`src/rtl/ahb_apb_req_arbiter.sv`:
```
// Two-requester round-robin arbiter that turns single requests into one
// non-pipelined AHB-Lite transfer at a time towards an AHB-to-APB bridge.
module ahb_apb_req_arbiter #(
  parameter logic [6:0] HPROT_VAL   = 7'b0000011,
  parameter logic       HNONSEC_VAL = 1'b1
) (
  input  logic        HCLK,
  input  logic        HRESETn,
  input  logic        REQ0,
  input  logic        REQ1,
  input  logic [14:0] ADDR0,
  input  logic [14:0] ADDR1,
  input  logic        WRITE0,
  input  logic        WRITE1,
  input  logic [1:0]  SIZE0,
  input  logic [1:0]  SIZE1,
  input  logic [31:0] WDATA0,
  input  logic [31:0] WDATA1,
  output logic        ACK0,
  output logic        ACK1,
  output logic        ERR,
  output logic [31:0] RDATA,
  output logic [1:0]  GNT,
  output logic        HSEL,
  output logic [1:0]  HTRANS,
  output logic [14:0] HADDR,
  output logic [2:0]  HSIZE,
  output logic        HWRITE,
  output logic [31:0] HWDATA,
  output logic [6:0]  HPROT,
  output logic        HNONSEC,
  output logic        HREADY,
  input  logic        HREADYOUT,
  input  logic        HRESP,
  input  logic [31:0] HRDATA
);

  typedef enum logic [1:0] {
    IDLE = 2'd0,
    ADDR = 2'd1,
    DATA = 2'd2,
    RESP = 2'd3
  } state_t;

  state_t      state_q;
  logic [1:0]  gnt_q;
  logic        last_q;
  logic        ack0_q, ack1_q, err_q;
  logic [31:0] rdata_q;
  logic        hsel_q, hwrite_q;
  logic [1:0]  htrans_q;
  logic [14:0] haddr_q;
  logic [2:0]  hsize_q;
  logic [31:0] hwdata_q;

  logic        pick1_d;
  logic [14:0] sel_addr_d;
  logic [1:0]  sel_size_d;
  logic        sel_write_d;
  logic [31:0] sel_wdata_d;
  logic        sel_illegal_d;

  // Size/alignment combinations the bridge cannot carry are answered locally.
  function automatic logic is_illegal(input logic [1:0] size, input logic [1:0] lsb);
    return (size == 2'b11) || (size == 2'b01 && lsb[0]) || (size == 2'b10 && lsb != 2'b00);
  endfunction

  // last_q = 1 means requester 1 was granted last, so requester 0 wins a tie.
  always_comb begin
    pick1_d       = REQ1 && (!REQ0 || !last_q);
    sel_addr_d    = pick1_d ? ADDR1  : ADDR0;
    sel_size_d    = pick1_d ? SIZE1  : SIZE0;
    sel_write_d   = pick1_d ? WRITE1 : WRITE0;
    sel_wdata_d   = pick1_d ? WDATA1 : WDATA0;
    sel_illegal_d = is_illegal(sel_size_d, sel_addr_d[1:0]);
  end

  always_ff @(posedge HCLK or negedge HRESETn) begin
    if (!HRESETn) begin
      state_q  <= IDLE;
      gnt_q    <= 2'b00;
      last_q   <= 1'b1;
      ack0_q   <= 1'b0;
      ack1_q   <= 1'b0;
      err_q    <= 1'b0;
      rdata_q  <= 32'h0;
      hsel_q   <= 1'b0;
      htrans_q <= 2'b00;
      haddr_q  <= 15'h0;
      hsize_q  <= 3'b000;
      hwrite_q <= 1'b0;
      hwdata_q <= 32'h0;
    end else begin
      ack0_q   <= 1'b0;
      ack1_q   <= 1'b0;
      hsel_q   <= 1'b0;
      htrans_q <= 2'b00;
      case (state_q)
        IDLE: begin
          if (REQ0 || REQ1) begin
            gnt_q  <= pick1_d ? 2'b10 : 2'b01;
            last_q <= pick1_d;
            if (sel_illegal_d) begin
              err_q   <= 1'b1;
              rdata_q <= 32'h0;
              ack0_q  <= !pick1_d;
              ack1_q  <= pick1_d;
              state_q <= RESP;
            end else begin
              haddr_q  <= sel_addr_d;
              hsize_q  <= {1'b0, sel_size_d};
              hwrite_q <= sel_write_d;
              hwdata_q <= sel_wdata_d;
              hsel_q   <= 1'b1;
              htrans_q <= 2'b10;
              state_q  <= ADDR;
            end
          end
        end
        ADDR: state_q <= DATA;
        // A two-cycle error response is simply waited out via HREADYOUT.
        DATA: begin
          if (HREADYOUT) begin
            err_q   <= HRESP;
            rdata_q <= hwrite_q ? 32'h0 : HRDATA;
            ack0_q  <= gnt_q[0];
            ack1_q  <= gnt_q[1];
            state_q <= RESP;
          end
        end
        RESP: begin
          gnt_q   <= 2'b00;
          state_q <= IDLE;
        end
        default: state_q <= IDLE;
      endcase
    end
  end

  assign ACK0    = ack0_q;
  assign ACK1    = ack1_q;
  assign ERR     = err_q;
  assign RDATA   = rdata_q;
  assign GNT     = gnt_q;
  assign HSEL    = hsel_q;
  assign HTRANS  = htrans_q;
  assign HADDR   = haddr_q;
  assign HSIZE   = hsize_q;
  assign HWRITE  = hwrite_q;
  assign HWDATA  = hwdata_q;
  assign HPROT   = HPROT_VAL;
  assign HNONSEC = HNONSEC_VAL;
  assign HREADY  = HREADYOUT;

endmodule
```
`config.mk`:
```
export PLATFORM = asap7
export DESIGN_NAME = ahb_apb_req_arbiter
export DESIGN_NICKNAME = d
export VERILOG_FILES = /design/src/rtl/ahb_apb_req_arbiter.sv
export SDC_FILE = /design/constraint.sdc
export NUM_CORES = 1
export LEC_CHECK = 0
export ABC_CLOCK_PERIOD_IN_PS = 620
export BUFFER_PORTS_ARGS = -buffer_cell BUFx2_ASAP7_75t_R
export CAP_MARGIN = 20
export CORE_UTILIZATION = 25
export CORNER = WC
export DETAILED_ROUTE_END_ITERATION = 8
export PLACE_DENSITY_LB_ADDON = 0.15
export SKIP_CTS_REPAIR_TIMING = 1
export SYNTH_ARGS = -nofsm -noshare
export SYNTH_HDL_FRONTEND = slang
export SYNTH_SLANG_ARGS = --single-unit
```
`constraint.sdc`:
```
# times in ps, capacitances in fF
create_clock -name HCLK -period 620 [get_ports HCLK]
set_clock_uncertainty 20 [all_clocks]
set_input_delay 31 -clock HCLK [delete_from_list [all_inputs] [get_ports HCLK]]
set_output_delay 31 -clock HCLK [all_outputs]
set_load 10 [all_outputs]
```
-- Yosys cells after proc, flatten, opt, wreduce, memory -nomap -nowiden
Cells that the tools add are included.
- equality and inequality tests: 9
- muxes and demuxes: 34
- bitwise logic cells: 1
- reductions and logical operators: 19
- operators with widths (operator ; number):
    $mux 32 ; 5
    $pmux 32 s2 ; 1
    $mux 2 ; 9
    $mux 15 ; 1
    $mux 1 ; 13
    $eq 2x2->1 const B ; 4
    $pmux 2 s4 ; 1
    $ne 2x2->1 const B ; 3
    $pmux 1 s2 ; 3
    $reduce_and 2->1 ; 3
    $reduce_bool 2->1 ; 3
    $eq 2x1->1 const B ; 2
    $logic_or 1x1->1 ; 4
    $pmux 2 s2 ; 1
    $reduce_and 4->1 ; 1
    $logic_and 1x1->1 ; 3
    $logic_not 1->1 ; 3
    $reduce_and 3->1 ; 1
    $logic_not 2->1 ; 1
    $not 1->1 ; 1
- bits in registers: 93
- input port bits: 138

-- Depth between registers and ports, before layout
Gate-level depths: netlist (run 1).
- word-level depth: 11
- depth in mapped cells: 6
- depth with buffers taken out: 5

-- Worst setup path after synthesis (run 1)
No wires, ideal clock.
- kind: register to register
- from: register last_q
- to: register hwrite_q, in the netlist HWRITE
- arrival: 384.0 ps
- data required time: 564.5 ps
- path slack: 180.5 ps
- stages on the path, launching flop included: 6
- period minus slack after synthesis: 439.5 ps
- cell sequence: DFFASRHQNx1 > OAI21x1 > AOI21x1 > AOI21x1 > BUFx6f > OA21x2
- word-level cells in the longest chain between the ends: 10
- elaborated cells on any way between the ends: 16
- classes of those cells: eq/ne (3); mux (3); bitwise (1); reduce/logical (9)
- RTL lines (what ; line ; text):
    from (decl) ; 47 ; logic last_q;
    from (signal assigned) ; 102 ; last_q <= pick1_d;
    $logic_not 1->1 (*) ; 70 ; pick1_d = REQ1 && (!REQ0 || !last_q);
    $logic_or 1x1->1 (*) ; 70 ;
    $logic_and 1x1->1 (*) ; 70 ;
    $mux 2 ; 72 ; sel_size_d = pick1_d ? SIZE1 : SIZE0;
    $eq 2x1->1 ; 65 ; return (size == 2'b11) || (size == 2'b01 && lsb[0]) || (size == 2'b10 && lsb != 2'b00);
    $logic_and 1x1->1 ; 65 ;
    $logic_or 1x1->1 (2 in a row) ; 65 ;
    $not 1->1 (no line) ; - ;
    $reduce_and 3->1 (no line) ; - ;
    to (signal assigned) ; 112 ; hwrite_q <= sel_write_d;
    to (decl) ; 50 ; logic hsel_q, hwrite_q;
Mark *: on every way between the ends. The rest lies on a longest branch, timed or not.
A chain may end at the register's enable or synchronous reset.

-- Worst setup path after layout (run 1)
- from: register last_q
- to: register hwdata_q[20], in the netlist HWDATA[20]
- word-level cells in the longest chain between the ends: 10
- elaborated cells on any way between the ends: 16
- classes of those cells: eq/ne (3); mux (3); bitwise (1); reduce/logical (9)
- RTL lines (what ; line ; text):
    $logic_not 1->1 (*) ; 70 ;
    $logic_or 1x1->1 (*) ; 70 ;
    $logic_and 1x1->1 (*) ; 70 ;
    $mux 2 ; 72 ;
    $eq 2x1->1 ; 65 ;
    $logic_and 1x1->1 ; 65 ;
    $logic_or 1x1->1 (2 in a row) ; 65 ;
    $not 1->1 (no line) ; - ;
    $reduce_and 3->1 (no line) ; - ;
    to (signal assigned) ; 113 ; hwdata_q <= sel_wdata_d;
    to (decl) ; 54 ; logic [31:0] hwdata_q;
Marks and branches as above.

==> impl_results.md, run 1 <==
- Outcome: complete, no violations
- Total global-route track usage: 6.862%
- CP endpoint kind: flop
- Gp weighted congestion: 0.5253
- Max-cap violations: 0
- Diode count: 0
- CTS tree: done
- I/O pin count: 238
- Synthesized cell area: 76.88 µm²
- Largest net degree at the start of global routing: 56
- Post-synthesis sequential area ratio: 44.87%
- CP most frequent cell: BUFx2
- Row Count: 64
- Top Usage Layer GRT: M2
- Inserted Clock Buffers: 9
- Min-Delay Path Class: primary input to asynchronous set/reset pin
- GRT Residual Overflow: 0
- WL per Instance: 1.952 µm
- Final Power: 980.5 µW
- P_leak: 1167 nW
- CP Cell Sequence: OAI21x1 -> BUFx2 -> OR2x2 -> AO221x1 -> BUFx2 -> OA21x2
- Clock Latency Late Sink: 97 ps
- Net Sw Power: 489.2 µW
- Clock Root Buffer: BUFx4
- First-pass GRT wire length: 3285 µm
- Starting Density: 25.43%
- CTS max path bufs: 2
- Largest fanout on the critical path: 42
- FF-to-FF Start: last_q$_DFFE_PN1P_
- Final slew viol count: 0
- Max Freq: 1893 MHz
- Cells after Synth: 574
- Max stage delay cell, worst path: DFFASRHQNx1
- Worst R2R Path Depth: 6
- DIE WIDTH: 19.54 µm
- Worst Path Required: 670 ps
- Worst endpoint data arrival time: 578 ps
- Core area: 302.3 µm²
- Yosys warns: 1
- Area delta synth->final: 46.71%
- Syn_area_per_cell: 0.1339 µm²
- Routed vias/inst: 5.975
- Seq pwr share: 26.0%
- Final wirelength: 2284 µm
- Worst-path clk slew: 42 ps
- Clk sinks: 91
- CP startpoint kind: flop
- CTS HTree Levels: 3
- M4 Usage GRT: 4.112%
- Ratio of cells with drive above 1 in the final layout: 59.40%
- Detailed placement HPWL: 1551 µm
- M3 usage: 11.94%
- Internal power: 490.1 µW
- RSZ-0062 raised after global routing: false
- Least-Margin Pin Slew: 232.7 ps
- Slew Limit Headroom: 27.29%
- Clock Power Share: 9.0%
- Routed Antenna Nets: 0
- Yosys reg bits: 91
- Minimum clock period: 528.2 ps
- Via count: 6,991
- Hold Vio Cnt, Final: 0
- Critical path type: flop to flop
- Fin nets: 1,175
- Combinational share of power: 65.0%
- DR pass1 iterations: 4
- Routing usage on M2: 15.35%
- Final setup TNS: 0 ps
- Crit-path max cell delay: 123 ps
- DRC viols: 0
- Period utilization: 85.19%
- Switching share of total power: 49.89%
- Setup violations, final: 0
- Die Ht: 19.54 µm
- VDD IR max: 0.001854 V
- Vias in the first global route: 5,993
- Worst Setup SP: last_q$_DFFE_PN1P_
- I/O Buffers: 227
- Cell Pwr Density: 8693 nW/µm²
- Fillers: 1,620
- DRT iter0 DRCs: 154
- Die ar.: 381.7 µm²
- Distinct cell type count after synthesis: 23
==> synthesized netlist by cell type <==
cell type	count	share of area [%]
OR2x2	101	11
INVx1	93	5.3
DFFASRHQNx1	91	45
OA21x2	85	11
AO21x1	67	7.6
BUFx2	52	4.9
AO221x1	50	9.5
AOI21x1	7	1.1
BUFx6f	5	0.95
AND2x2	3	0.34
AO32x1	3	0.46
OA211x2	3	0.46
AND3x1	2	0.23
NAND2x1	2	0.23
OAI21x1	2	0.30
AND4x1	1	0.13
AO22x1	1	0.17
INVx2	1	0.076
NOR3x1	1	0.21
OAI22x1	1	0.19
OR3x1	1	0.11
TIEHIx1	1	0.057
TIELOx1	1	0.057
==> cell families (layout without fill, tap and decap cells) <==
family                 Yosys count  after routing  share of synthesized area (%)
and+or+nand+nor                111            111                          12.74
other                            2            101                         0.1138
buffers and inverters          151            520                          11.25
AOI/OAI and AO/OA              219            219                          31.03
DFF                             91             91                          44.87
==> flip-flops by register name (all words and copies together) (netlist names), 2 cells and up <==
| name | flops |
|---|---|
| HSIZE | 2 |
| HWDATA | 32 |
| HADDR | 15 |
| RDATA | 32 |
| state_q | 2 |
| GNT | 2 |
==> per-stage QoR <==
stage                     instances  area (µm²)  utilization (%)  setup WS [ps]  hold WS (ps)
after global routing           1170       112.8            37.31          64.39         2.084
final                          1170       112.8            37.31          91.80         5.897
after CTS                      1001       100.4            33.20          112.6        -52.65
after detailed placement        985       98.52            32.59          122.9         66.54
after global placement          985       98.52            32.59          127.8         68.91
after floorplan                 673       81.21                -          180.5        -31.84
==> worst paths after layout <==
kind	endpoint	slack, ps
setup / recovery	HWDATA[20]$_DFFE_PN0P_	92
hold / removal	last_q$_DFFE_PN1P_	6
setup reg to reg	HWDATA[20]$_DFFE_PN0P_	92
hold reg to reg	ERR$_DFFE_PN0P_	70
max in group asynchronous	HADDR[11]$_DFFE_PN0P_	497
min in group HCLK	HSIZE[1]$_DFFE_PN0P_	8
==> power groups by stage <==
stage | combinational, mW | clock [mW] | sequential, mW
final | 0.637 | 0.0878 | 0.255
after global routing | 0.662 | 0.0950 | 0.259
after CTS | 0.625 | 0.0911 | 0.256
after detailed placement | 0.624 | 0 | 0.260
after global placement | 0.624 | 0 | 0.259
after floorplan | 0.511 | 0 | 0.257
==> critical path: cells and delay by family, from the launching register on <==
family          cells  cell delay (ps)
buf+inv             2              148
flops               1              123
compound gates      3              119
simple gates        1               69
==> routing by layer <==
| metal | share of wire [%] | vias to the layer above | wire length (µm) |
|---|---|---|---|
| M4 | 11 | 114 | 242 |
| M1 | - | 2733 | - |
| M3 | 44 | 396 | 1007 |
| M7 | 0 | - | 0 |
| M5 | 4.7 | 0 | 107 |
| M6 | 0 | 0 | 0 |
| M2 | 41 | 3748 | 927 |
==> layout make-up <==
| cell class | instances | area, µm² | area share [%] |
|---|---|---|---|
| Sequential cell | 91 | 34.50 | 30.58 |
| Multi-Input combinational cell | 330 | 33.65 | 29.83 |
| Timing Repair Buffer | 410 | 30.52 | 27.06 |
| Tie cell | 101 | 4.418 | 3.917 |
| Inverter | 94 | 4.126 | 3.658 |
| Tap cell | 128 | 3.732 | 3.309 |
| Clock buffer | 12 | 1.473 | 1.306 |
| Clock inverter | 4 | 0.3791 | 0.3361 |
==> layout by cell type, fill, tap and decap left out, drive strengths merged <==
cell,n
INV,98
OR3,1
OR2,101
AND2,3
OAI22,1
TIEHI,94
DFFASRHQN,91
BUF,422
AND3,2
TIELO,7
AO21,67
OAI21,2
NOR3,1
AOI21,7
AND4,1
AO22,1
AO221,50
AO32,3
OA211,3
NAND2,2
OA21,85
Power figures use the tool's default switching activity.
==> run 2, diff against run 1 <==
- ABC_CLOCK_PERIOD_IN_PS: 620 -> 585
- clock period: 620 -> 585 ps (I/O delays scaled with it)
==> impl_results.md, run 2 (synthesis results as in run 1) <==
- Core area: 302.3 µm²
- Cell Pwr Density: 9106 nW/µm²
- DRT iter0 DRCs: 189
- CP endpoint kind: flop
- Starting Density: 25.43%
- Clock Power Share: 7.6%
- Area delta synth->final: 46.05%
- Setup WS pre-CTS: 84.71 ps
- DRC viols: 0
- Worst endpoint data arrival time: 582 ps
- Net Sw Power: 514.8 µW
- Routed vias/inst: 6.056
- Seq pwr share: 26.4%
- Min-Delay Path Class: primary input to flop
- P_leak: 1155 nW
- DIE WIDTH: 19.54 µm
- Final wirelength: 2284 µm
- Clock Latency Late Sink: 97 ps
- RSZ-0062 raised after global routing: false
- Via count: 7,079
- Hold Path Cell Cnt: 4
- WL per Instance: 1.954 µm
- Ratio of cells with drive above 1 in the final layout: 59.37%
- Placed Cells: 986
- CP startpoint kind: flop
- Period utilization: 90.98%
- Most common cell after layout, fill and taps aside: BUFx2
- Setup violations, final: 0
- I/O pin count: 238
- Clock Root Buffer: BUFx4
- Fin nets: 1,175
- VDD IR max: 0.001602 V
- Worst Path Required: 635 ps
- Max Freq: 1879 MHz
- Diode count: 0
- CTS tree: done
- Switching share of total power: 50.35%
- Gp weighted congestion: 0.5301
- Routed Antenna Nets: 0
- Internal power: 506.5 µW
- Total global-route track usage: 6.828%
- Final setup TNS: 0 ps
- Max-cap violations: 0
- Fillers: 1,605
- Die Ht: 19.54 µm
- Outcome: complete, no violations
- Fin cells: 1,169
- First-pass GRT wire length: 3258 µm
- Clk sinks: 91
- Worst R2R Path Depth: 6
- Worst-path clk slew: 44 ps
- Detailed placement HPWL: 1563 µm
- Least-Margin Pin Slew: 231.9 ps
- CTS HTree Levels: 3
- Combinational share of power: 66.0%
- Die ar.: 381.7 µm²
- Slew Limit Headroom: 27.53%
- Commonest non-fill, non-tap cells in the layout: BUFx2, OR2x2, TIEHIx1
- Row Count: 64
- Final slew viol count: 0
- DR pass1 iterations: 4
- I/O Buffers: 227
- CTS max path bufs: 2
- GRT Residual Overflow: 0
- Inserted Clock Buffers: 9
- Largest net degree at the start of global routing: 54
- Minimum clock period: 532.2 ps
- Largest fanout on the critical path: 42
- Critical path type: flop to flop
- Vias in the first global route: 5,811
- Final WS setup: 52.78 ps
- Hold Vio Cnt, Final: 0
==> run 2: cell types whose count changed in the layout (fill, tap and decap cells not counted), sizes merged <==
cell and delta:
BUF -1
==> run 2: path summary, 6_finish.rpt <==
path | from | end | slack (ps)
worst max-delay path | last_q$_DFFE_PN1P_ | HADDR[14]$_DFFE_PN0P_ | 53
worst min-delay path | ADDR1[1] | HADDR[1]$_DFFE_PN0P_ | 3
worst max register to register | last_q$_DFFE_PN1P_ | HADDR[14]$_DFFE_PN0P_ | 53
worst min register to register | ERR$_DFFE_PN0P_ | ERR$_DFFE_PN0P_ | 71
max in group asynchronous | HRESETn | HWDATA[30]$_DFFE_PN0P_ | 464
min in group asynchronous | HRESETn | last_q$_DFFE_PN1P_ | 5
==> run 2: through the flow <==
step | total power, mW | hold WS (ps) | instance area (µm²) | utilization, %
global placement | 0.9355 | 61.81 | 98.53 | 32.59
finish | 1.022 | 2.991 | 112.3 | 37.14
global route | 1.059 | 0.05460 | 112.3 | 37.14
CTS | 1.013 | -59.34 | 99.93 | 33.05
detailed placement | 0.9357 | 60.36 | 98.53 | 32.59
floorplan | 0.8137 | -33.59 | 81.21 | -
==> run 2: critical path: stages (launching register included) <==
cell         delay, ps
DFFASRHQNx1        126
OAI21x1             53
BUFx2              131
OR2x2               68
AO221x1             37
BUFx2               28
OA21x2              30
==> run 2: power by group through the flow <==
stage	clock, mW	combinational, mW	sequential (mW)
after floorplan	0	0.541	0.272
after global placement	0	0.661	0.275
after detailed placement	0	0.661	0.275
after CTS	0.0805	0.662	0.271
after global routing	0.0846	0.700	0.274
final	0.0774	0.675	0.270
==> run 2: layer usage <==
| metal | up-vias | wire (µm) | track usage (%) |
|---|---|---|---|
| M1 | 2732 | - | - |
| M2 | 3844 | 949 | 15.75 |
| M3 | 394 | 1004 | 11.68 |
| M4 | 109 | 215 | 3.470 |
| M5 | 0 | 115 | 3.007 |
| M6 | 0 | 0 | 0 |
| M7 | - | 0 | 0 |
==> run 2: area by class of cell <==
cell class	instances	area, µm²	share of cell area (%)
inverter	94	4.126	3.675
clock inverter	4	0.3353	0.2987
tie	101	4.418	3.935
multi-input combinational	330	33.65	29.97
clock buffer	11	1.064	0.9479
timing repair buffer	410	30.46	27.13
tap	128	3.732	3.324
sequential	91	34.50	30.72
==> run 3, diff against run 2 <==
- CELL_PAD_IN_SITES_DETAIL_PLACEMENT: unset -> 1
- CELL_PAD_IN_SITES_GLOBAL_PLACEMENT: unset -> 2
==> impl_results.md, run 3 (synthesis results as in run 1) <==
- Least-Margin Pin Slew: 211.8 ps
- Detailed placement HPWL: 1687 µm
- First-pass GRT wire length: 3441 µm
- Inserted Clock Buffers: 9
- I/O Buffers: 227
- Final wirelength: 2345 µm
- Routed vias/inst: 5.969
- CTS HTree Levels: 3
- Clock Latency Late Sink: 97 ps
- DR WL M3: 1045 µm
- Worst Path Required: 634 ps
- CTS max path bufs: 2
- Post-layout util: 37.36%
- Net Sw Power: 521.0 µW
- Starting Density: 25.43%
- Vias in the first global route: 6,351
- Slew Limit Headroom: 33.81%
- Most common cell after layout, fill and taps aside: BUFx2
- DRC viols: 0
- Clock Power Share: 8.8%
- Clk sinks: 91
- CTS tree: done
- M2 wire length: 945 µm
- Switching share of total power: 50.17%
- Core area: 302.3 µm²
- Minimum clock period: 519.5 ps
- GRT Residual Overflow: 0
- Gp weighted congestion: 0.5386
- Largest net degree at the start of global routing: 55
- Cell Pwr Density: 9193 nW/µm²
- Fin nets: 1,177
- Max Freq: 1925 MHz
- RSZ-0062 raised after global routing: false
- P_leak: 1163 nW
- CP startpoint kind: flop
- Internal power: 516.4 µW
- Area delta synth->final: 46.94%
- Worst-path clk slew: 43 ps
- Period utilization: 88.81%
- Min-Delay Path Class: primary input to asynchronous set/reset pin
- Total global-route track usage: 7.108%
- Final Power: 1.039 mW
- Max-cap violations: 0
- Via count: 6,996
- Row Count: 64
- M4 routed WL: 235 µm
- VDD IR max: 0.001565 V
- I/O pin count: 238
- Die ar.: 381.7 µm²
- Critical path type: flop to flop
- Final slew viol count: 0
- Worst endpoint data arrival time: 569 ps
- WL per Instance: 2.001 µm
- Clock Root Buffer: BUFx4
- Final setup TNS: 0 ps
- DRT iter0 DRCs: 133
- DR pass1 iterations: 4
- Outcome: complete, no violations
- Routed Antenna Nets: 0
- Seq pwr share: 26.1%
- Fillers: 1,996
- Largest fanout on the critical path: 38
- Setup violations, final: 0
- Hold Vio Cnt, Final: 0
- Combinational share of power: 65.1%
- Commonest non-fill, non-tap cells in the layout: BUFx2, OR2x2, TIEHIx1
- DIE WIDTH: 19.54 µm
- Diode count: 0
- Die Ht: 19.54 µm
- Ratio of cells with drive above 1 in the final layout: 59.48%
- CP endpoint kind: flop
==> run 3: cell count changes in the layout (fill, tap and decap cells not counted), sizes merged <==
cell,change
BUF,+2
CKINVDC,+1
==> run 3: power by group through the flow <==
stage	Combinational, mW	Sequential (mW)	Clock [mW]
finish	0.676	0.271	0.0918
global route	0.703	0.275	0.0989
CTS	0.664	0.271	0.0947
detailed placement	0.663	0.276	0
global placement	0.659	0.275	0
floorplan	0.541	0.272	0
==> run 3: final cells by class <==
class | count | area [µm²] | area share (%)
Inverter | 94 | 4.126 | 3.653
Multi-Input combinational cell | 330 | 33.65 | 29.79
Tap cell | 128 | 3.732 | 3.304
Tie cell | 101 | 4.418 | 3.911
Clock buffer | 11 | 1.327 | 1.174
Timing Repair Buffer | 412 | 30.49 | 26.99
Clock inverter | 5 | 0.7290 | 0.6453
Sequential cell | 91 | 34.50 | 30.54
==> run 3: metrics by stage <==
stage          cells  hold slack (ps)  cell area, µm²  setup slack (ps)
4_1_cts         1003           -64.44           100.5             92.13
2_1_floorplan    673           -33.59           81.21             145.5
6_report        1172            2.857           113.0             65.46
5_1_grt         1172           0.1116           113.0             49.49
3_5_place_dp     987            56.08           98.49             95.19
3_3_place_gp     987            56.37           98.49             103.9
==> run 3: critical path, stage by stage (launching register included) <==
cell and delay [ps]:
DFFASRHQNx1 126, OA211x2 64, AOI21x1 48, BUFx3 93, AO221x1 73, BUFx2 28
OA21x2 30
==> run 3: routing by layer <==
layer  share of wire, %  vias up  GRT usage (%)
M5                  5.1        0          2.891
M1                    -     2737              -
M2                   40     3763          15.81
M7                    0        -              0
M6                    0        0              0
M3                   45      382          12.79
M4                   10      114          3.654
==> run 3: final timing paths <==
path	depth (start not counted)	startpoint	to	slack [ps]
worst max-delay path	6	last_q$_DFFE_PN1P_	HWDATA[5]$_DFFE_PN0P_	65
worst min-delay path	5	HRESETn	last_q$_DFFE_PN1P_	3
worst max register to register	6	last_q$_DFFE_PN1P_	HWDATA[5]$_DFFE_PN0P_	65
worst min register to register	1	ERR$_DFFE_PN0P_	ERR$_DFFE_PN0P_	70
max in group asynchronous	5	HRESETn	HADDR[11]$_DFFE_PN0P_	467
min in group HCLK	4	WDATA0[20]	HWDATA[20]$_DFFE_PN0P_	5
